The PDK used here is ASAP7 with modified .lib files: the timing, capacitance and power values were changed, while the .lef, .gds and wire RC files are unchanged. All results below are for the modified .lib, and differ from what the original PDK gives.

## config.mk

```make
export PLATFORM = asap7
export DESIGN_NAME = wdom_rptr_monitor
export DESIGN_NICKNAME = d
export VERILOG_FILES = /design/src/rtl/wdom_rptr_monitor.sv
export SDC_FILE = /design/constraint.sdc
export NUM_CORES = 1
export LEC_CHECK = 0
export ABC_AREA = 1
export BUFFER_PORTS_ARGS = -buffer_cell BUFx2_ASAP7_75t_R
export CORE_ASPECT_RATIO = 1.2
export CORE_MARGIN = 1
export CORE_UTILIZATION = 40
export CORNER = WC
export DETAILED_ROUTE_END_ITERATION = 12
export GPL_ROUTABILITY_DRIVEN = 0
export GPL_TIMING_DRIVEN = 1
export PLACE_DENSITY = 0.66
export REMOVE_ABC_BUFFERS = 1
export SKIP_LAST_GASP = 1
export SLEW_MARGIN = 20
export SYNTH_ARGS = -nofsm -noshare
export SYNTH_HDL_FRONTEND = slang
export SYNTH_SLANG_ARGS = --single-unit
export WC_NLDM_LIB_FILES = /design/modified/asap7sc7p5t_AO_RVT_SS_nldm_211120.lib /design/modified/asap7sc7p5t_INVBUF_RVT_SS_nldm_220122.lib /design/modified/asap7sc7p5t_OA_RVT_SS_nldm_211120.lib /design/modified/asap7sc7p5t_SIMPLE_RVT_SS_nldm_211120.lib /design/modified/asap7sc7p5t_SEQ_RVT_SS_nldm_220123.lib
```

## constraint.sdc

```tcl
# times in ps, capacitances in fF
create_clock -name wclk -period 740 [get_ports wclk]
set_input_delay 74 -clock wclk [delete_from_list [all_inputs] [get_ports wclk]]
set_output_delay 74 -clock wclk [all_outputs]
set_load 2 [all_outputs]
```

## src/rtl/wdom_rptr_monitor.sv

```systemverilog
// wdom_rptr_monitor
// Write-domain receiver for the async FIFO read-side Gray pointer.
// Synchronizes rptr into wclk, decodes it to binary and derives a registered
// fill level with almost-full, full, sticky overflow and (optionally) a
// high-water mark.
//
// Parameters:
//   ASIZE        FIFO address width; depth = 2**ASIZE, pointers ASIZE+1 bits
//   SYNC_STAGES  rptr synchronizer depth, 2..4
//   AFULL_TH     almost-full threshold in entries, 1..DEPTH
//
// Ports:
//   wclk          write clock
//   wrstn         asynchronous active-low reset
//   rptr          read pointer (Gray, read clock domain)
//   wbin          write pointer (binary, wclk domain)
//   wen           write attempt this cycle
//   ovf_clr       clears woverflow (a simultaneous set wins)
//   hwm_clr       restarts high-water-mark tracking from the current level
//   w_rptr        synchronized Gray read pointer
//   wcount        registered fill level, clamped to DEPTH
//   walmost_full  registered, wcount >= AFULL_TH
//   wfull_reg     registered, wcount == DEPTH
//   woverflow     sticky: rejected write or corrupt (> DEPTH) level seen
//   whwm          maximum wcount since reset / last hwm_clr
//
// Configuration macro WDOM_RPTR_HWM_EN: when defined the high-water-mark
// register is built; otherwise whwm is tied to 0 and hwm_clr is ignored.

module wdom_rptr_monitor #(
    parameter int ASIZE       = 4,
    parameter int SYNC_STAGES = 2,
    parameter int AFULL_TH    = 12
) (
    input  logic             wclk,
    input  logic             wrstn,
    input  logic [ASIZE:0]   rptr,
    input  logic [ASIZE:0]   wbin,
    input  logic             wen,
    input  logic             ovf_clr,
    input  logic             hwm_clr,
    output logic [ASIZE:0]   w_rptr,
    output logic [ASIZE:0]   wcount,
    output logic             walmost_full,
    output logic             wfull_reg,
    output logic             woverflow,
    output logic [ASIZE:0]   whwm
);

    localparam int             DEPTH   = 1 << ASIZE;
    localparam logic [ASIZE:0] DEPTH_V = DEPTH[ASIZE:0];
    localparam logic [ASIZE:0] AFULL_V = AFULL_TH[ASIZE:0];

    // ------------------------------------------------------------------
    // rptr synchronizer: plain flop chain, no logic between stages
    // ------------------------------------------------------------------
    logic [ASIZE:0] sync_q [SYNC_STAGES];

    always_ff @(posedge wclk or negedge wrstn) begin
        if (!wrstn) begin
            for (int unsigned i = 0; i < SYNC_STAGES; i++) begin
                sync_q[i] <= '0;
            end
        end else begin
            sync_q[0] <= rptr;
            for (int unsigned i = 1; i < SYNC_STAGES; i++) begin
                sync_q[i] <= sync_q[i-1];
            end
        end
    end

    assign w_rptr = sync_q[SYNC_STAGES-1];

    // ------------------------------------------------------------------
    // Gray decode and level
    // ------------------------------------------------------------------
    logic [ASIZE:0] rbin;
    logic [ASIZE:0] lvl;
    logic [ASIZE:0] lvl_c;
    logic           lvl_over;
    logic           full_c;

    // rbin[k] is the XOR of all Gray bits at or above k, which is the
    // MSB-down cascade rbin[k] = rbin[k+1] ^ g[k] written without a chain.
    always_comb begin
        rbin = '0;
        for (int unsigned k = 0; k <= ASIZE; k++) begin
            rbin[k] = ^(w_rptr >> k);
        end
    end

    // Modular subtraction at ASIZE+1 bits makes pointer wrap transparent.
    assign lvl      = wbin - rbin;
    assign lvl_over = (lvl > DEPTH_V);
    assign lvl_c    = lvl_over ? DEPTH_V : lvl;
    assign full_c   = (lvl == DEPTH_V);

    // ------------------------------------------------------------------
    // Registered level, flags and sticky overflow
    // ------------------------------------------------------------------
    always_ff @(posedge wclk or negedge wrstn) begin
        if (!wrstn) begin
            wcount       <= '0;
            walmost_full <= 1'b0;
            wfull_reg    <= 1'b0;
            woverflow    <= 1'b0;
        end else begin
            wcount       <= lvl_c;
            walmost_full <= (lvl_c >= AFULL_V);
            wfull_reg    <= (lvl_c == DEPTH_V);
            // set has priority over clear
            if ((wen && full_c) || lvl_over) begin
                woverflow <= 1'b1;
            end else if (ovf_clr) begin
                woverflow <= 1'b0;
            end
        end
    end

    // ------------------------------------------------------------------
    // High-water mark
    // ------------------------------------------------------------------
`ifdef WDOM_RPTR_HWM_EN
    always_ff @(posedge wclk or negedge wrstn) begin
        if (!wrstn) begin
            whwm <= '0;
        end else if (hwm_clr) begin
            // restart from the current level rather than 0
            whwm <= lvl_c;
        end else if (lvl_c > whwm) begin
            whwm <= lvl_c;
        end
    end
`else
    logic unused_hwm_clr;
    assign unused_hwm_clr = hwm_clr;
    assign whwm           = '0;
`endif

endmodule

```

## asap7_excerpts/config.mk

```make
# Excerpt of asap7/config.mk
# The design's config.mk overrides what is set with ?=.
export DONT_USE_CELLS          = *x1p*_ASAP7* *xp*_ASAP7*
export DONT_USE_CELLS          += SDF* ICG*
export MIN_ROUTING_LAYER       ?= M2
export MIN_CLK_ROUTING_LAYER   ?= M4
export MAX_ROUTING_LAYER       ?= M7
```

## asap7_excerpts/tech.lef

```lef
# Excerpt of asap7/lef/asap7_tech_1x_201209.lef
LAYER M1
  TYPE ROUTING ;
  DIRECTION VERTICAL ;
  PITCH 0.036 ;
  WIDTH 0.018 ;
END M1
LAYER M2
  TYPE ROUTING ;
  DIRECTION HORIZONTAL ;
  WIDTH 0.018 ;
  PITCH 0.045 0.036 ;
END M2
LAYER M3
  TYPE ROUTING ;
  DIRECTION VERTICAL ;
  PITCH 0.036 ;
  WIDTH 0.018 ;
END M3
LAYER M4
  TYPE ROUTING ;
  DIRECTION HORIZONTAL ;
  PITCH 0.048 ;
  WIDTH 0.024 ;
END M4
LAYER M5
  TYPE ROUTING ;
  DIRECTION VERTICAL ;
  PITCH 0.048 ;
  WIDTH 0.024 ;
END M5
LAYER M6
  TYPE ROUTING ;
  DIRECTION HORIZONTAL ;
  PITCH 0.064 ;
  WIDTH 0.032 ;
END M6
LAYER M7
  TYPE ROUTING ;
  DIRECTION VERTICAL ;
  PITCH 0.064 ;
  WIDTH 0.032 ;
  TYPE ROUTING ;
  DIRECTION VERTICAL ;
END M7
# Excerpt of asap7/lef/asap7sc7p5t_28_R_1x_220121a.lef
SITE asap7sc7p5t
  CLASS CORE ;
  SIZE 0.054 BY 0.270 ;
END asap7sc7p5t
```

## asap7_excerpts/setRC.tcl

```tcl
# Excerpt of asap7/setRC.tcl
# kohm/um and fF/um, for estimates until the routed wires are extracted.
set_layer_rc -layer M2 -resistance 4.62311E-02 -capacitance 1.84542E-01
set_layer_rc -layer M3 -resistance 3.63251E-02 -capacitance 1.53955E-01
set_layer_rc -layer M4 -resistance 2.03083E-02 -capacitance 1.89434E-01
set_layer_rc -layer M5 -resistance 1.93005E-02 -capacitance 1.71593E-01
set_layer_rc -layer M6 -resistance 1.18619E-02 -capacitance 1.76146E-01
set_layer_rc -layer M7 -resistance 1.25311E-02 -capacitance 1.47030E-01
set_wire_rc -signal -resistance 3.23151E-02 -capacitance 1.73323E-01
set_wire_rc -clock -resistance 5.13971E-02 -capacitance 1.44549E-01
```

## asap7_excerpts/modified/cells.lib

```liberty
/* modified .lib: these are not the original PDK's values */
/* Excerpt of the modified library that the flow read. Cells: for some kinds of gate, the type with
   the most total area after synthesis (run 1). It also covers part of the worst setup path after
   synthesis (run 1). Delay tables are given for some arcs of that path, cut to the rows and columns
   near its slews and loads. Where several tables fit an arc's edges, the slowest sets its delay;
   tables that set no delay on this path are left out. Further tables are examples, with their first
   few index points only. All files have the units and conditions of the first. Other cells,
   attributes and tables are omitted. */
/* /design/modified/asap7sc7p5t_AO_RVT_SS_nldm_211120.lib (modified) */
library (asap7sc7p5t_AO_RVT_SS_nldm_211120) {
  delay_model : table_lookup;
  capacitive_load_unit (1,ff);
  leakage_power_unit : "1pW";
  time_unit : "1ps";
  voltage_unit : "1V";
  input_threshold_pct_fall : 50;
  input_threshold_pct_rise : 50;
  nom_voltage : 0.63;
  output_threshold_pct_fall : 50;
  output_threshold_pct_rise : 50;
  slew_lower_threshold_pct_fall : 10;
  slew_lower_threshold_pct_rise : 10;
  slew_upper_threshold_pct_fall : 90;
  slew_upper_threshold_pct_rise : 90;
  lu_table_template (delay_template_7x7_x1) {
    variable_1 : input_net_transition;
    variable_2 : total_output_net_capacitance;
  }
  power_lut_template (power_template_7x7_x1) {
    variable_1 : input_transition_time;
    variable_2 : total_output_net_capacitance;
  }
  cell (AOI21x1_ASAP7_75t_R) {
    area : 0.11664;
    leakage_power () {
      value : 1266.14;
    }
    pin (Y) {
      direction : output;
      function : "(!A1 * !B) + (!A2 * !B)";
      max_capacitance : 23.04;
      timing () {
        related_pin : "A2";
        timing_sense : negative_unate;
        timing_type : combinational;
        cell_rise (delay_template_7x7_x1) {
          index_1 ("5, 10, 20");
          index_2 ("0.36, 0.72, 1.44, 2.88");
          values ( \
            "8.25719, 9.79308, 12.834, 18.8738", \
            "9.17895, 10.7278, 13.779, 19.8395", \
            "10.8398, 12.4226, 15.473, 21.5696" \
          );
        }
      }
      internal_power () {
        related_pin : "B";
        when : "(!A1 * !A2)";
        rise_power (power_template_7x7_x1) {
          index_1 ("5, 10, 20");
          index_2 ("0.36, 0.72");
          values ( \
            "0.218711, 0.221389", \
            "0.214941, 0.216362", \
            "0.210591, 0.21199" \
          );
        }
      }
    }
    pin (A1) {
      direction : input;
      capacitance : 1.11181;
      rise_capacitance : 1.10247;
      fall_capacitance : 1.11181;
    }
    pin (A2) {
      direction : input;
      capacitance : 0.95618;
      rise_capacitance : 0.95618;
      fall_capacitance : 0.953751;
    }
    pin (B) {
      direction : input;
      capacitance : 1.15166;
      rise_capacitance : 1.15166;
      fall_capacitance : 1.14938;
    }
  }
}
/* /design/modified/asap7sc7p5t_INVBUF_RVT_SS_nldm_220122.lib (modified) */
library (asap7sc7p5t_INVBUF_RVT_SS_nldm_211120) {
  lu_table_template (delay_template_7x7_x1) {
    variable_1 : input_net_transition;
    variable_2 : total_output_net_capacitance;
  }
  power_lut_template (power_template_7x7_x1) {
    variable_1 : input_transition_time;
    variable_2 : total_output_net_capacitance;
  }
  cell (BUFx2_ASAP7_75t_R) {
    area : 0.0729;
    leakage_power () {
      value : 2131.07;
    }
    pin (Y) {
      direction : output;
      function : "A";
      max_capacitance : 92.16;
      timing () {
        related_pin : "A";
        timing_sense : positive_unate;
        timing_type : combinational;
        cell_rise (delay_template_7x7_x1) {
          index_1 ("5, 10");
          index_2 ("1.44, 2.88");
          values ( \
            "28.3122, 34.4576", \
            "30.5129, 36.6857" \
          );
        }
      }
    }
    pin (A) {
      direction : input;
      capacitance : 0.63819;
      rise_capacitance : 0.63819;
      fall_capacitance : 0.638033;
    }
  }
  cell (INVx1_ASAP7_75t_R) {
    area : 0.04374;
    leakage_power () {
      value : 693.015;
    }
    pin (Y) {
      direction : output;
      function : "!A";
      max_capacitance : 46.08;
      timing () {
        related_pin : "A";
        timing_sense : negative_unate;
        timing_type : combinational;
        cell_fall (delay_template_7x7_x1) {
          index_1 ("40, 80");
          index_2 ("0.72, 1.44");
          values ( \
            "13.8314, 18.1208", \
            "18.6529, 24.8363" \
          );
        }
      }
      internal_power () {
        related_pin : "A";
        rise_power (power_template_7x7_x1) {
          index_1 ("5, 10, 20");
          index_2 ("0.72, 1.44, 2.88");
          values ( \
            "0.148612, 0.150906, 0.152537", \
            "0.144363, 0.147633, 0.149556", \
            "0.139496, 0.141756, 0.144166" \
          );
        }
      }
    }
    pin (A) {
      direction : input;
      capacitance : 0.752396;
      rise_capacitance : 0.752396;
      fall_capacitance : 0.751546;
    }
  }
}
/* /design/modified/asap7sc7p5t_OA_RVT_SS_nldm_211120.lib (modified) */
library (asap7sc7p5t_OA_RVT_SS_nldm_211120) {
  lu_table_template (delay_template_7x7_x1) {
    variable_1 : input_net_transition;
    variable_2 : total_output_net_capacitance;
  }
  cell (OAI21x1_ASAP7_75t_R) {
    area : 0.11664;
    leakage_power () {
      value : 2100.13;
    }
    pin (Y) {
      direction : output;
      function : "(!A1 * !A2) + (!B)";
      max_capacitance : 46.08;
      timing () {
        related_pin : "A1";
        timing_sense : negative_unate;
        timing_type : combinational;
        cell_rise (delay_template_7x7_x1) {
          index_1 ("5, 10");
          index_2 ("0.72, 1.44");
          values ( \
            "15.4143, 20.1841", \
            "16.8534, 21.6004" \
          );
        }
      }
    }
    pin (A1) {
      direction : input;
      capacitance : 1.23389;
      rise_capacitance : 1.23389;
      fall_capacitance : 1.22218;
    }
    pin (A2) {
      direction : input;
      capacitance : 1.04924;
      rise_capacitance : 1.04924;
      fall_capacitance : 1.047;
    }
    pin (B) {
      direction : input;
      capacitance : 1.40107;
      rise_capacitance : 1.39997;
      fall_capacitance : 1.40107;
    }
  }
}
/* /design/modified/asap7sc7p5t_SIMPLE_RVT_SS_nldm_211120.lib (modified) */
library (asap7sc7p5t_SIMPLE_RVT_SS_nldm_211120) {
  lu_table_template (delay_template_7x7_x1) {
    variable_1 : input_net_transition;
    variable_2 : total_output_net_capacitance;
  }
  cell (AND2x2_ASAP7_75t_R) {
    area : 0.08748;
    leakage_power () {
      value : 1671.26;
    }
    pin (Y) {
      direction : output;
      function : "(A * B)";
      max_capacitance : 92.16;
      timing () {
        related_pin : "A";
        timing_sense : positive_unate;
        timing_type : combinational;
        cell_rise (delay_template_7x7_x1) {
          index_1 ("5, 10, 20");
          index_2 ("1.44, 2.88, 5.76");
          values ( \
            "22.0986, 26.5297, 34.334", \
            "23.2123, 27.6411, 35.4509", \
            "25.258, 29.6731, 37.4805" \
          );
        }
      }
    }
    pin (A) {
      direction : input;
      capacitance : 0.53252;
      rise_capacitance : 0.53252;
      fall_capacitance : 0.520213;
    }
    pin (B) {
      direction : input;
      capacitance : 0.583562;
      rise_capacitance : 0.582967;
      fall_capacitance : 0.583562;
    }
  }
  cell (FAx1_ASAP7_75t_R) {
    area : 0.20412;
    leakage_power () {
      value : 2701.63;
    }
    pin (CON) {
      direction : output;
      function : "(!A * !B) + (!A * !CI) + (!B * !CI)";
      max_capacitance : 46.08;
    }
    pin (SN) {
      direction : output;
      function : "(A * B * !CI) + (A * !B * CI) + (!A * B * CI) + (!A * !B * !CI)";
      max_capacitance : 46.08;
      timing () {
        related_pin : "CI";
        timing_sense : non_unate;
        timing_type : combinational;
        cell_fall (delay_template_7x7_x1) {
          index_1 ("20, 40");
          index_2 ("1.44, 2.88, 5.76");
          values ( \
            "89.0673, 136.302, 230.775", \
            "94.943, 142.51, 237.12" \
          );
        }
      }
    }
    pin (A) {
      direction : input;
      capacitance : 2.35399;
      rise_capacitance : 2.35399;
      fall_capacitance : 2.34937;
    }
    pin (B) {
      direction : input;
      capacitance : 2.57568;
      rise_capacitance : 2.57425;
      fall_capacitance : 2.57568;
    }
    pin (CI) {
      direction : input;
      capacitance : 1.95454;
      rise_capacitance : 1.9481;
      fall_capacitance : 1.95454;
    }
  }
  cell (NAND2x2_ASAP7_75t_R) {
    area : 0.1458;
    leakage_power () {
      value : 2182.58;
    }
    pin (Y) {
      direction : output;
      function : "(!A) + (!B)";
      max_capacitance : 92.16;
      timing () {
        related_pin : "A";
        timing_sense : negative_unate;
        timing_type : combinational;
        cell_rise (delay_template_7x7_x1) {
          index_1 ("5, 10, 20");
          index_2 ("1.44, 2.88, 5.76");
          values ( \
            "17.3754, 22.8993, 33.7881", \
            "19.2273, 24.8364, 35.7673", \
            "23.3824, 28.9343, 39.8312" \
          );
        }
      }
    }
    pin (A) {
      direction : input;
      capacitance : 1.79122;
      rise_capacitance : 1.79122;
      fall_capacitance : 1.73033;
    }
    pin (B) {
      direction : input;
      capacitance : 1.91095;
      rise_capacitance : 1.91095;
      fall_capacitance : 1.90864;
    }
  }
  cell (NOR2x1_ASAP7_75t_R) {
    area : 0.08748;
    leakage_power () {
      value : 960.296;
    }
    pin (Y) {
      direction : output;
      function : "(!A * !B)";
      max_capacitance : 46.08;
      timing () {
        related_pin : "A";
        timing_sense : negative_unate;
        timing_type : combinational;
        cell_rise (delay_template_7x7_x1) {
          index_1 ("5, 10");
          index_2 ("0.72, 1.44");
          values ( \
            "13.6658, 18.2229", \
            "15.2653, 19.8562" \
          );
        }
      }
    }
    pin (A) {
      direction : input;
      capacitance : 1.14705;
      rise_capacitance : 1.11397;
      fall_capacitance : 1.14705;
    }
    pin (B) {
      direction : input;
      capacitance : 1.1659;
      rise_capacitance : 1.1659;
      fall_capacitance : 1.1638;
    }
  }
  cell (OR2x2_ASAP7_75t_R) {
    area : 0.08748;
    leakage_power () {
      value : 1781.12;
    }
    pin (Y) {
      direction : output;
      function : "(A) + (B)";
      max_capacitance : 92.16;
      timing () {
        related_pin : "A";
        timing_sense : positive_unate;
        timing_type : combinational;
        cell_fall (delay_template_7x7_x1) {
          index_1 ("10, 20");
          index_2 ("1.44, 2.88");
          values ( \
            "23.5916, 26.9446", \
            "25.2236, 28.5755" \
          );
        }
      }
    }
    pin (A) {
      direction : input;
      capacitance : 0.449382;
      rise_capacitance : 0.441411;
      fall_capacitance : 0.449382;
    }
    pin (B) {
      direction : input;
      capacitance : 0.46248;
      rise_capacitance : 0.46248;
      fall_capacitance : 0.461524;
    }
  }
  cell (OR3x1_ASAP7_75t_R) {
    area : 0.08748;
    pin (Y) {
      direction : output;
      function : "(A) + (B) + (C)";
      max_capacitance : 46.08;
      timing () {
        related_pin : "C";
        timing_sense : positive_unate;
        timing_type : combinational;
        cell_fall (delay_template_7x7_x1) {
          index_1 ("5, 10");
          index_2 ("0.72, 1.44");
          values ( \
            "27.6055, 31.141", \
            "28.3412, 31.8801" \
          );
        }
      }
    }
    pin (A) {
      direction : input;
      capacitance : 0.52172;
      rise_capacitance : 0.52172;
      fall_capacitance : 0.521017;
    }
    pin (B) {
      direction : input;
      capacitance : 0.485358;
      rise_capacitance : 0.479094;
      fall_capacitance : 0.485358;
    }
    pin (C) {
      direction : input;
      capacitance : 0.485853;
      rise_capacitance : 0.477365;
      fall_capacitance : 0.485853;
    }
  }
  cell (TIEHIx1_ASAP7_75t_R) {
    area : 0.04374;
    leakage_power () {
      value : 0.609401;
    }
    pin (H) {
      direction : output;
      function : "1";
    }
  }
  cell (XOR2x2_ASAP7_75t_R) {
    area : 0.16038;
    leakage_power () {
      value : 3521.94;
    }
    pin (Y) {
      direction : output;
      function : "(A * !B) + (!A * B)";
      max_capacitance : 92.16;
      timing () {
        related_pin : "B";
        timing_sense : positive_unate;
        timing_type : combinational;
        when : "!A";
        cell_fall (delay_template_7x7_x1) {
          index_1 ("40, 80, 160");
          index_2 ("2.88, 5.76, 11.52");
          values ( \
            "41.8882, 48.8162, 60.7236", \
            "48.6367, 55.6474, 67.668", \
            "58.4779, 65.8268, 78.098" \
          );
        }
      }
    }
    pin (A) {
      direction : input;
      capacitance : 0.915035;
      rise_capacitance : 0.846188;
      fall_capacitance : 0.915035;
    }
    pin (B) {
      direction : input;
      capacitance : 0.973248;
      rise_capacitance : 0.973248;
      fall_capacitance : 0.964604;
    }
  }
}
/* /design/modified/asap7sc7p5t_SEQ_RVT_SS_nldm_220123.lib (modified) */
library (asap7sc7p5t_SEQ_RVT_SS_nldm_220123) {
  lu_table_template (delay_template_7x7) {
    variable_1 : input_net_transition;
    variable_2 : total_output_net_capacitance;
  }
  power_lut_template (passive_power_template_7x1) {
    variable_1 : input_transition_time;
  }
  cell (DFFASRHQNx1_ASAP7_75t_R) {
    area : 0.37908;
    leakage_power () {
      value : 2162.37;
    }
    pin (QN) {
      direction : output;
      function : "IQN";
      max_capacitance : 46.08;
      timing () {
        related_pin : "CLK";
        timing_sense : non_unate;
        timing_type : rising_edge;
        cell_fall (delay_template_7x7) {
          index_1 ("5, 10");
          index_2 ("2.88, 5.76");
          values ( \
            "124.673, 149.333", \
            "126.9, 151.543" \
          );
        }
      }
    }
    pin (CLK) {
      direction : input;
      capacitance : 0.47738;
      rise_capacitance : 0.47738;
      fall_capacitance : 0.476736;
      internal_power () {
        when : "(!D * !RESETN * !SETN * !QN)";
        rise_power (passive_power_template_7x1) {
          index_1 ("5, 10");
          values ( \
            "0.430904, 0.427713" \
          );
        }
      }
    }
    pin (D) {
      direction : input;
      capacitance : 0.580592;
      rise_capacitance : 0.580592;
      fall_capacitance : 0.573862;
    }
    pin (RESETN) {
      direction : input;
      capacitance : 0.774428;
      rise_capacitance : 0.774428;
      fall_capacitance : 0.771173;
    }
    pin (SETN) {
      direction : input;
      capacitance : 1.12905;
      rise_capacitance : 1.12905;
      fall_capacitance : 1.12849;
    }
    ff (IQN,IQNN) {
      clear : "!SETN";
      clocked_on : "CLK";
      next_state : "!D";
      preset : "!RESETN";
    }
  }
}
```

(results with the modified .lib)
# Word-level counts from Yosys, hierarchy flattened
# Index checks and enable logic that the tools add are counted.
[word_totals] register_bits=18 latch_bits=0 mem_bits_rw=0 romBits=0 inputBits=15 out_inout_bits=18 wordCells=22 mem_count=0
[classes] add_sub_neg=1 multipliers=0 div_mod_pow=0 n_lt_le_gt_ge=2 n_eq_ne=2 shifts=0 n_mux=3 bitwise_logic=0 n_reduce_logical=8
[op_table] cell="5-bit XOR reduction" n=5
[op_table] cell="5-bit == test (second input constant)" n=2
[op_table] cell="5-bit by 4-bit >= comparator with 1-bit output (second input constant)" n=1
[op_table] cell="5-bit > comparator (second input constant)" n=1
[op_table] cell="5-bit two-way mux" n=1
[op_table] cell="5-bit subtractor" n=1
[op_table] cell="1-bit two-way mux" n=2
[op_table] cell="2-bit nonzero test" n=1
[op_table] cell="1-bit logical AND" n=1
[op_table] cell="1-bit logical OR" n=1

# Logic depth before layout (Yosys ltp)
# Gate-level depths: netlist (run 1).
[logic_depth] word_depth=6 mapped_depth=13 ltp_nobuf=13

# Worst setup path before layout (run 1)
# No wires, ideal clock.
[synth_path] path_type="register to register" startpoint="register sync_q, in the netlist w_rptr[4]" endpoint="register wcount[1]" setup_time_ps=41.3 arrival_time_ps=513.0 required_time_ps=698.7 path_slack_ps=185.8 stages_incl_launch_ff=13 path_buffers=0 period_less_slack_ps=554.2 cell_sequence="DFFASRHQNx1 XOR2x2 OR2x2 AO21x1 AOI21x1 INVx1 AO21x1 AOI21x1 FAx1 AO31x2 OR3x1 OR2x2 AOI21x1"
[synth_between] elab_chain_len=4 word_cells_on_any_way=8 cone_classes="1 x add/sub; 1 x order compare; 1 x mux; 5 x reduce/logical"
[synth_rtl] element="start, declared" line_no="57" text="logic [ASIZE:0] sync_q [SYNC_STAGES];"
[synth_rtl] element="start signal, assigned by index" line_no="67" text="sync_q[i] <= sync_q[i-1];"
[synth_rtl] element="5-bit XOR reduction" line_no="88" text="rbin[k] = ^(w_rptr >> k);"
[synth_rtl] element="5-bit subtractor *" line_no="93" text="assign lvl = wbin - rbin;"
[synth_rtl] element="5-bit > comparator" line_no="94" text="assign lvl_over = (lvl > DEPTH_V);"
[synth_rtl] element="5-bit two-way mux *" line_no="95" text="assign lvl_c = lvl_over ? DEPTH_V : lvl;"
[synth_rtl] element="via lvl_c[1]" line_no="79" text="logic [ASIZE:0] lvl_c;"
[synth_rtl] element="end signal, assigned" line_no="108" text="wcount <= lvl_c;"
[synth_rtl] element="end, declared" line_no="43" text="output logic [ASIZE:0] wcount,"
# Mark *: on every way through the listed nets, which the timed path passes. The rest lies on a longest branch.
# A chain may end at the register's enable or synchronous reset.

# Worst setup path in the final report (run 1)
# Ends and elaborated chain as after synthesis.

# The excerpt's cells in the synthesized netlist (run 1)
[synth_cells_by_type] cell="DFFASRHQNx1" n=17 area_um2=6.444
[synth_cells_by_type] cell="INVx1" n=29 area_um2=1.268
[synth_cells_by_type] cell="AOI21x1" n=8 area_um2=0.933
[synth_cells_by_type] cell="BUFx2" n=11 area_um2=0.802
[synth_cells_by_type] cell="XOR2x2" n=4 area_um2=0.642
[synth_cells_by_type] cell="OR2x2" n=7 area_um2=0.612
[synth_cells_by_type] cell="FAx1" n=2 area_um2=0.408
[synth_cells_by_type] cell="AND2x2" n=2 area_um2=0.175
[synth_cells_by_type] cell="OR3x1" n=2 area_um2=0.175
[synth_cells_by_type] cell="NAND2x2" n=1 area_um2=0.146
[synth_cells_by_type] cell="OAI21x1" n=1 area_um2=0.117
[synth_cells_by_type] cell="NOR2x1" n=1 area_um2=0.087
[synth_cells_by_type] cell="TIEHIx1" n=1 area_um2=0.044
[synth_cells_by_type] cell="types not in the excerpt (10)" n=16 area_um2=1.735
[synth_cells_by_type] cell="all cells" n=102 area_um2=13.589

# Cell delays on the worst setup path before layout (run 1)
# No wires, ideal clock.
[synth_path_start] path_type="register to register" launch_clk_at_ps=0.0
[synth_path_arcs] cell="DFFASRHQNx1" pins="CLK to QN" edges="rise to fall" input_slew_ps=0.0 load_fF=3.52 arc_delay_ps=127.9
[synth_path_arcs] cell="XOR2x2" pins="B to Y" edges="fall to fall" input_slew_ps=79.3 load_fF=5.68 arc_delay_ps=55.3
[synth_path_arcs] cell="OR2x2" pins="B to Y" edges="fall to fall" input_slew_ps=31.1 load_fF=2.25 arc_delay_ps=28.9
[synth_path_arcs] cell="AO21x1" pins="A2 to Y" edges="fall to fall" input_slew_ps=14.7 load_fF=1.11 arc_delay_ps=22.2
[synth_path_arcs] cell="AOI21x1" pins="A1 to Y" edges="fall to rise" input_slew_ps=12.6 load_fF=3.83 arc_delay_ps=24.1
[synth_path_arcs] cell="INVx1" pins="A to Y" edges="rise to fall" input_slew_ps=42.5 load_fF=0.55 arc_delay_ps=13.1
[synth_path_arcs] cell="AO21x1" pins="A1 to Y" edges="fall to fall" input_slew_ps=13.1 load_fF=0.95 arc_delay_ps=22.1
[synth_path_arcs] cell="AOI21x1" pins="A2 to Y" edges="fall to rise" input_slew_ps=11.6 load_fF=1.95 arc_delay_ps=16.2
[synth_path_arcs] cell="FAx1" pins="CI to SN" edges="rise to fall" input_slew_ps=26.4 load_fF=2.02 arc_delay_ps=109.9
[synth_path_arcs] cell="AO31x2" pins="B to Y" edges="fall to fall" input_slew_ps=79.0 load_fF=0.49 arc_delay_ps=29.5
[synth_path_arcs] cell="OR3x1" pins="C to Y" edges="fall to fall" input_slew_ps=7.7 load_fF=1.20 arc_delay_ps=30.4
[synth_path_arcs] cell="OR2x2" pins="A to Y" edges="fall to fall" input_slew_ps=15.2 load_fF=0.95 arc_delay_ps=23.3
[synth_path_arcs] cell="AOI21x1" pins="A2 to Y" edges="fall to rise" input_slew_ps=9.7 load_fF=0.58 arc_delay_ps=10.1
[synth_capture] arrival_time_ps=513.0 required_time_ps=698.7 path_slack_ps=185.8

(results with the modified .lib)
==> flow_summary_export.csv, run 1 <==
group,metric,value,unit
outcome,status,"finished clean",
detailed_routing,vias,844,
setup_path,rr_endpoint,"wcount[1]",
detailed_routing,dr.first_iter.drc_count,9,
timing,finClkSkew,6.53,ps
job,drv_cap,0,
detailed_routing,ant_nets,0,
finish,nNetsFinal,165,
power,power_frac_comb,32.8,%
clock_tree,cts_tree,"built",
power,internal_power,64.6,µW
worst_hold_path,hp-start,"rptr[1]",
global_routing,grt_max_degree,18,
timing,slew_headroom,56.8,%
detailed_routing,avgViaCountPerCell,4.37,
power,seqPwrFrac,52.6,%
worst_hold_path,hp-class,"primary input to register",
global_routing,grt_pass1_wl,318,µm
setup_path,worst_setup_path_start_kind,"register",
finish,layout_common_cells,"BUFx2, INVx1, DFFASRHQNx1, TIEHIx1, AOI21x1",
power,power.share.clock,14.6,%
clock_tree,clock_path_buffers,2,
detailed_routing,drc,0,
setup_path,reg2reg_slack,153,ps
worst_hold_path,holdPathStages,2,
setup_path,cp_cell_sequence,"XOR2x2, OR2x2, AO21x1, AOI21x1, INVx1, AO21x1, AOI21x1, FAx1, AO31x2, OR3x1, OR2x2, AOI21x1",
power,p_sw,21.1,µW
timing,period_share,79.4,%
timing,hold_viol_final,0,
finish,layout-drive-gt1-share,38.1,%
clock_tree,cts.repair.resized,0,
timing,finalSetupViolCount,0,
setup_path,critPathMaxFanout,5,
finish,nFillCells,173,
clock_tree,clock_latency,79,ps
timing,worst_pin_slew,138,ps
logic_synthesis,syn_inst,102,
timing,fmax,1700,MHz
setup_path,crit_path_frequent_cell,"AOI21x1",
setup_path,critPathRequiredTime,796,ps
setup_path,endpoint_kind,"register",
clock_tree,cts_sinks,17,
power,power_density,4870,nW/µm²
power,p_leak,0.119,µW
timing,tns,0,ps
setup_path,cp.arrival,643,ps
logic_synthesis,synth-seq-cells,17,
logic_synthesis,ys_types,23,
floorplan,dieArea,61.4,µm²
setup_path,crit_buf_inv,1,
logic_synthesis,avgSynthCellArea,0.133,µm²
clock_tree,root_buffer,"BUFx2",
place,post-place-ws,151,ps
clock_tree,htree_levels,1,
logic_synthesis,syn_area,13.6,µm²
clock_tree,cts_buffers,3,
detailed_routing,drt_pass1_iterations,2,
floorplan,die_h,8.38,µm
detailed_routing,wl_per_cell,0.995,µm
place,port_buffers,26,
setup_path,r2r_cells,12,
setup_path,critical_path.startpoint,"w_rptr[4]",
setup_path,crit_family,"flip-flops",
timing,whs,14.8,ps
floorplan,coreArea,32.9,µm²
finish,area_growth,29.7,%
floorplan,rows,23,
detailed_routing,wl_m2,46,µm
finish,n_antenna_cell,0,
setup_path,critPathMaxStageDelay,151,ps
setup_path,timing.rr.start,"w_rptr[4]",
floorplan,io_pins,33,
finish,fin_util,53.6,%
timing,maxSlewViolCount,0,
setup_path,criticalPathCategory,"register to register",
detailed_routing,drt-total-wl,192,µm
setup_path,crit_path_top_delay_cell,"DFFASRHQNx1",
logic_synthesis,ys_warn_count,1,
place,hpwl,169,µm
finish,mostFrequentLayoutCell,"BUFx2",
worst_hold_path,hold_end,"sync_q[6]",
global_routing,grt_pass1_vias,847,
detailed_routing,wl_m4,21,µm
global_routing,overflow,0,
power,vdd_drop_max,3.19,mV
timing,fin_crit,587,ps
timing,fin_ws,153,ps
power,switching_share,24.6,%
floorplan,start_util,41.4,%
detailed_routing,m3_wirelength,104,µm
global_routing,gr-usage-all-layers,4.22,%
logic_synthesis,yosysSeqAreaShare,47.4,%
floorplan,die-width,7.32,µm
clock_tree,path_clk_slew,54,ps
timing,grt_setup_unrepaired,"false",
==> repair_timing <==
action / CTS / global route
hold buffers: 6 / 0
hold endpoints to repair: 22 / 0
setup buffers: 0 / 0
==> layer usage <==
metal,part of all wire [%],track usage (%)
M7,0,0
M3,54,9.55
M4,11,2.80
M6,0,0
M2,24,5.31
M5,10,2.93
==> metrics by stage <==
stage,power [µW],std cells,instance area [µm²]
finish,85.8,193,17.6
CTS,86.5,193,17.6
detailed placement,74.2,183,16.9
global route,88.3,193,17.6
floorplan,66.9,111,13.7
global placement,74.0,183,16.9
==> registers in the layout, summed over array words and instances, names as in the netlist <==
signal,flops
sync_q,5
w_rptr,5
walmost_full,1
wcount,5
woverflow,1
==> synthesized netlist by cell type (all sizes together) <==
master	count	share of area (%)
OR2	7	4.5
TIEHI	1	0.32
NAND2	2	1.7
OA21	1	0.75
FA	2	3.0
XOR2	4	4.7
AO31	1	1.7
AND3	1	0.64
OR3	2	1.3
NOR2	1	0.64
AO21	6	3.9
AO22	1	0.97
INV	30	9.8
DFFASRHQN	17	47
BUF	11	5.9
OAI21	1	0.86
XNOR2	2	2.4
TIELO	1	0.32
AOI21	8	6.9
AND2	3	2.4
==> area by class of cell <==
class | count | area, µm² | area share, %
flip-flops and latches | 17 | 6.44 | 36.6
multi-input cells | 42 | 4.93 | 28.0
repair buffers | 32 | 2.33 | 13.2
well taps | 46 | 1.34 | 7.61
inverters | 30 | 1.33 | 7.53
tie cells | 22 | 0.962 | 5.46
clock buffers | 4 | 0.292 | 1.65
==> worst max-delay path by stage <==
| stage | to | depth (start not counted) |
|---|---|---|
| floorplan | wcount[1] | 12 |
| global placement | wcount[1] | 12 |
| detailed placement | wcount[1] | 12 |
| CTS | wcount[1] | 12 |
| global route | wcount[1] | 12 |
| finish | wcount[1] | 12 |
==> kinds of logic (layout without fill, tap and decap cells) <==
group,Yosys count,count (layout),share of synthesized area (%)
xor+xnor,6,6,7.08
fa+ha+maj,2,2,3.00
other cells,2,22,0.644
flops,17,17,47.4
compound gates,18,18,15.0
buf+inv,41,66,15.7
simple gates,16,16,11.2
==> power by group through the flow <==
stage | registers [µW] | logic (µW) | clock network (µW)
6_report | 45.2 | 28.2 | 12.5
3_3_place_gp | 46.3 | 27.7 | 0
3_5_place_dp | 46.3 | 27.9 | 0
4_1_cts | 45.2 | 28.5 | 12.9
2_1_floorplan | 46.2 | 20.6 | 0
5_1_grt | 45.3 | 29.5 | 13.4
No activity file was read; power rests on OpenSTA's default activity.
==> run 2, diff against run 1 <==
--- a/config.mk
+++ b/config.mk
@@ -5,7 +5,7 @@
 export SDC_FILE = /design/constraint.sdc
 export NUM_CORES = 1
 export LEC_CHECK = 0
-export ABC_AREA = 1
+export ABC_AREA = 0
 export BUFFER_PORTS_ARGS = -buffer_cell BUFx2_ASAP7_75t_R
 export CORE_ASPECT_RATIO = 1.2
 export CORE_MARGIN = 1
@@ -14,7 +14,7 @@
 export DETAILED_ROUTE_END_ITERATION = 12
 export GPL_ROUTABILITY_DRIVEN = 0
 export GPL_TIMING_DRIVEN = 1
-export PLACE_DENSITY = 0.66
+export PLACE_DENSITY = 0.69
 export REMOVE_ABC_BUFFERS = 1
 export SKIP_LAST_GASP = 1
 export SLEW_MARGIN = 20
==> constraint.sdc (replaced) <==
# times in ps, capacitances in fF
create_clock -name wclk -period 485 [get_ports wclk]
set_input_delay 48.5 -clock wclk [delete_from_list [all_inputs] [get_ports wclk]]
set_output_delay 48.5 -clock wclk [all_outputs]
set_load 2 [all_outputs]
(results with the modified .lib)
==> run 2 against run 1 <==
Effect of this change:
- the flow now finishes with violations (setup timing)
- largest cell class unchanged
- largest power group unchanged
- cell count down 1.6%
- register-to-register slack worse by 200 ps
- via count down 9.0%
- non-clock buffer count up 19
- synthesized cell count down 20%
- count of clock-buffer cells in the layout unchanged
==> flow_summary_export.csv, run 2 <==
group,metric,value,unit
outcome,status,"finished, violations left",
outcome,violations,"setup timing",
logic_synthesis,synth.largest_area_cell,"DFFASRHQNx1",
place,hpwl,156,µm
floorplan,coreArea,29.8,µm²
timing,worst_pin_slew,133,ps
detailed_routing,wl_per_cell,0.963,µm
logic_synthesis,synthTopCellsByCount,"INVx1, DFFASRHQNx1, BUFx2",
logic_synthesis,synth_top_flop_cell,"DFFASRHQNx1",
clock_tree,clock_path_buffers,2,
timing,slew_headroom,58.6,%
detailed_routing,avgViaCountPerCell,4.04,
timing,grt_setup_unrepaired,"true",
place,placed_cells,171,
logic_synthesis,yosysMostFrequentCell,"INVx1",
finish,layout-drive-gt1-share,50.0,%
setup_path,worst_setup_path_start_kind,"register",
clock_tree,path_clk_slew,53,ps
finish,n_antenna_cell,0,
logic_synthesis,ys_warn_count,1,
logic_synthesis,syn_area,12.3,µm²
logic_synthesis,ys_types,20,
global_routing,grt_max_degree,18,
timing,fin_ws,-45.7,ps
global_routing,grt_pass1_wl,314,µm
timing,fmax,1880,MHz
detailed_routing,vias,768,
clock_tree,clock_latency,79,ps
setup_path,r2r_cells,8,
finish,nFillCells,164,
finish,mostFrequentLayoutCell,"BUFx2",
finish,nNetsFinal,164,
timing,maxSlewViolCount,0,
logic_synthesis,synth-seq-cells,17,
clock_tree,cts_sinks,17,
setup_path,crit_path_end,"wcount[1]",
setup_path,criticalPathCategory,"register to register",
clock_tree,root_buffer,"BUFx2",
timing,period_share,109,%
floorplan,io_pins,33,
clock_tree,cts_buffers,3,
detailed_routing,drt_pass1_iterations,2,
finish,instances_no_fill,190,
place,port_buffers,26,
setup_path,reg2reg_slack,-46,ps
timing,finClkSkew,6.78,ps
detailed_routing,drc,0,
logic_synthesis,avgSynthCellArea,0.151,µm²
job,drv_cap,0,
global_routing,gr-usage-all-layers,4.41,%
logic_synthesis,synthTopCellsByArea,"DFFASRHQNx1, XNOR2x2, INVx1, BUFx2, XOR2x2",
timing,whs,5.53,ps
power,p_leak,0.133,µW
global_routing,grt_pass1_vias,866,
timing,hold_viol_final,0,
timing,finalSetupViolCount,5,
floorplan,die_h,8.09,µm
logic_synthesis,syn_inst,82,
floorplan,start_util,41.4,%
power,vdd_drop_max,4.14,mV
detailed_routing,drt-total-wl,183,µm
worst_hold_path,hp-class,"primary input to register",
global_routing,overflow,0,
logic_synthesis,yosysSeqAreaShare,52.2,%
floorplan,rows,22,
setup_path,critPathMaxFanout,5,
floorplan,dieArea,57.2,µm²
timing,fin_crit,531,ps
logic_synthesis,synth_top_area_share,52.2,%
power,power_density,7860,nW/µm²
setup_path,cp.arrival,581,ps
setup_path,critPathRequiredTime,535,ps
setup_path,rr_endpoint,"wcount[1]",
clock_tree,htree_levels,1,
detailed_routing,ant_nets,0,
clock_tree,cts_tree,"built",
floorplan,die-width,7.07,µm
setup_path,endpoint_kind,"register",
detailed_routing,dr.first_iter.drc_count,6,
setup_path,timing.rr.start,"w_rptr[4]",
finish,area_growth,44.3,%
setup_path,critical_path.startpoint,"w_rptr[4]",
logic_synthesis,synthArstFlopShare,100,%
finish,layout_common_cells,"BUFx2, INVx1, DFFASRHQNx1, TIEHIx1, XNOR2x2",
## run 2: changes by cell type in the layout (fill, tap and decap cells not counted), sizes merged, moves of 4 or more
cell,change
XNOR2,+6
BUF,+19
INV,-8
AO21,-4
OR2,-7
AOI21,-8
## run 2: power breakdown
group	internal, µW	switching, µW	leakage [µW]
logic	28.3	21.6	0.106
registers	68.9	2.02	0.0225
clock network	8.73	10.4	0.00426
## run 2: worst min-delay path by stage
stage                       start   endpoint  slack, ps  cells after the start
final                     wbin[4]  wcount[4]          6                      3
after global routing      wbin[4]  wcount[4]          1                      3
after CTS                 wbin[4]  wcount[4]          5                      3
after detailed placement  rptr[1]  sync_q[6]         57                      1
after global placement    rptr[2]  sync_q[7]         57                      1
after floorplan             wrstn  sync_q[5]         15                      0
## run 2: layout make-up
class | count | area, µm² | share of cell area [%]
Sequential cell | 17 | 6.44 | 36.2
Multi-Input combinational cell | 30 | 4.11 | 23.1
Timing Repair Buffer | 51 | 3.73 | 20.9
Tap cell | 44 | 1.28 | 7.20
Inverter | 22 | 0.991 | 5.56
Tie cell | 22 | 0.962 | 5.40
Clock buffer | 4 | 0.292 | 1.64
## run 2: through the flow
stage / power, µW / TNS, ps / setup WS [ps] / cell area, µm² / util, %
2_1_floorplan: 104 / -294 / -70.9 / 12.4 / -
3_3_place_gp: 119 / -153 / -43.7 / 16.3 / 54.7
3_5_place_dp: 120 / -173 / -49.6 / 16.3 / 54.7
4_1_cts: 141 / -152 / -53.9 / 17.8 / 59.7
5_1_grt: 144 / -186 / -60.1 / 17.8 / 59.7
6_report: 140 / -110 / -45.7 / 17.8 / 59.7
## run 2: cell families after synthesis
family	Yosys count	share of synthesized area, %
buffers and inverters	33	14.3
DFF	17	52.2
xor gates and xnor gates	13	17.1
AOI/OAI and AO/OA	7	6.14
and+or+nand+nor	7	5.19
adders and majority gates	3	4.37
other	2	0.708
## run 2: critical path, cell delays in order (launching register included)
cell and delay [ps]:
DFFASRHQNx1 130, XOR2x2 50, XNOR2x2 50, MAJx2 53, NAND2x2 24, FAx1 90, INVx1 27, AND4x2 45
OA21x2 32
## run 2: what timing repair did
item / 4_1_cts / 5_1_grt
cloned: 0 / 0
setup endpoints to repair: 7 / 6
setup buffers: 1 / 0
hold buffers: 14 / 0
pin swaps: 11 / 5
endpoints found under the hold margin: 23 / 0
resized for setup: 4 / 0
## run 2: layer usage
layer	global-route usage (%)	vias up	wire [µm]
M7	0	-	0
M4	2.35	19	19
M1	-	321	-
M5	3.11	0	16
M3	10.3	44	99
M2	5.59	384	46
M6	0	0	0
==> run 3, diff against run 2 <==
--- a/config.mk
+++ b/config.mk
@@ -14,8 +14,8 @@
 export DETAILED_ROUTE_END_ITERATION = 12
 export GPL_ROUTABILITY_DRIVEN = 0
 export GPL_TIMING_DRIVEN = 1
+export HOLD_SLACK_MARGIN = 15.0
 export PLACE_DENSITY = 0.69
-export REMOVE_ABC_BUFFERS = 1
 export SKIP_LAST_GASP = 1
 export SLEW_MARGIN = 20
 export SYNTH_ARGS = -nofsm -noshare
(results with the modified .lib)
==> run 3 against run 2 <==
Effect of this change:
- the run still ends with setup timing unresolved
- via count up 5.3%
- wire length is 2.7% higher
- register-to-register slack got worse by 4 ps
- design area increased by 1.1%
- combinational power decreased by 1%
- critical path type unchanged
==> flow_summary_export.csv, run 3 (synthesized netlist as in run 2, its figures left out) <==
group,metric,value,unit
finish,layout_common_cells,"BUFx2, INVx1, DFFASRHQNx1, TIEHIx1, XNOR2x2",
finish,layout-drive-gt1-share,51.0,%
floorplan,rows,22,
floorplan,io_pins,33,
clock_tree,clock_path_buffers,2,
clock_tree,cts_sinks,17,
setup_path,critical_path.startpoint,"w_rptr[3]",
finish,area_growth,45.9,%
timing,fmax,1870,MHz
timing,hold_viol_final,0,
power,power_density,7750,nW/µm²
setup_path,criticalPathCategory,"register to register",
detailed_routing,avgViaCountPerCell,4.19,
global_routing,overflow,0,
finish,regArea,6.44,µm²
setup_path,cp.arrival,586,ps
finish,fin_util,60.4,%
worst_hold_path,holdPathStages,3,
floorplan,start_util,41.4,%
finish,multi_input_area,4.11,µm²
detailed_routing,ant_nets,0,
finish,n_antenna_cell,0,
worst_hold_path,hp-start,"rptr[4]",
place,port_buffers,26,
setup_path,critPathMaxFanout,5,
clock_tree,cts_buffers,3,
finish,nNetsFinal,167,
setup_path,timing.rr.start,"w_rptr[3]",
setup_path,worst_setup_path_start_kind,"register",
detailed_routing,dr.first_iter.drc_count,10,
finish,instances_no_fill,193,
global_routing,grt_max_degree,18,
power,p_total,140,µW
timing,slew_headroom,56.4,%
timing,period_share,110,%
global_routing,grt_pass1_wl,323,µm
setup_path,crit_path_top_delay_cell,"DFFASRHQNx1",
timing,fin_crit,535,ps
detailed_routing,drt_pass1_iterations,2,
floorplan,die_h,8.09,µm
timing,fin_ws,-49.9,ps
clock_tree,cts_tree,"built",
place,hpwl,158,µm
worst_hold_path,hp-class,"primary input to register",
setup_path,r2r_cells,8,
setup_path,cp_cell_sequence,"XOR2x2, XNOR2x2, MAJx2, NAND2x2, FAx1, INVx1, AND4x2, OA21x2",
worst_hold_path,hold_end,"sync_q[9]",
setup_path,crit_buf_inv,1,
floorplan,die-width,7.07,µm
setup_path,critPathRequiredTime,536,ps
power,p_leak,0.134,µW
power,vdd_drop_max,4.63,mV
clock_tree,root_buffer,"BUFx2",
global_routing,gr-usage-all-layers,4.49,%
setup_path,crit_family,"adder cells",
floorplan,dieArea,57.2,µm²
detailed_routing,wl_per_cell,0.974,µm
clock_tree,path_clk_slew,55,ps
timing,finClkSkew,6.93,ps
timing,maxSlewViolCount,0,
outcome,status,"finished, violations left",
setup_path,rr_endpoint,"wcount[1]",
detailed_routing,drc,0,
setup_path,critPathMaxStageDelay,130,ps
finish,nFillCells,149,
place,place_area,16.3,µm²
setup_path,endpoint_kind,"register",
detailed_routing,drt-total-wl,188,µm
clock_tree,clock_latency,80,ps
place,placed_cells,169,
timing,grt_setup_unrepaired,"true",
floorplan,coreArea,29.8,µm²
setup_path,reg2reg_slack,-50,ps
clock_tree,htree_levels,1,
timing,finalSetupViolCount,5,
detailed_routing,vias,809,
timing,worst_pin_slew,139,ps
outcome,violations,"setup timing",
global_routing,grt_pass1_vias,859,
finish,mostFrequentLayoutCell,"BUFx2",
job,drv_cap,0,
place,post-place-ws,-43.0,ps
finish,fin_area,18.0,µm²
[run 3: cell type report]
class                           instances  area share, %
Sequential cell                        17           35.8
Multi-Input combinational cell         30           22.8
Timing Repair Buffer                   54           21.8
Tap cell                               44           7.12
Inverter                               22           5.50
Tie cell                               22           5.34
Clock buffer                            4           1.62
[run 3: metal layers]
| metal | up-vias | wire (µm) | GRT usage (%) |
|---|---|---|---|
| M6 | 0 | 0 | 0 |
| M7 | - | 0 | 0 |
| M3 | 38 | 105 | 10.6 |
| M4 | 16 | 17 | 2.28 |
| M1 | 327 | - | - |
| M2 | 428 | 52 | 6.13 |
| M5 | 0 | 13 | 2.67 |
[run 3: through the flow]
step	setup TNS [ps]	hold WS [ps]
6_report	-90.5	19.9
4_1_cts	-101	17.9
3_3_place_gp	-69.2	56.6
5_1_grt	-168	15.7
3_5_place_dp	-92.8	56.6
2_1_floorplan	-165	14.6
[run 3: tightest hold or removal path, cell delays in order]
cell and delay [ps]:
BUFx2 27, BUFx2 31, BUFx2 32
[run 3: where the power goes]
part,internal (µW),switching (µW)
clock,8.74,10.7
combinational,27.5,21.7
sequential,68.9,2.05
total,105,34.4
[run 3: worst max path at each step]
stage | to | slack (ps) | cells after the start
after floorplan | wcount[1] | -59 | 8
after global placement | wcount[1] | -37 | 8
after detailed placement | wcount[1] | -43 | 8
after CTS | wcount[1] | -51 | 8
after global routing | wcount[1] | -65 | 8
final | wcount[1] | -50 | 8
[run 3: what timing repair did]
item                                   in CTS  in global routing
endpoints found under the hold margin      25                  3
hold buffers                               17                  3
setup endpoints to repair                   5                  6
gates resized for setup                     1                  0
pin swaps                                   4                  0
setup buffers                               0                  0
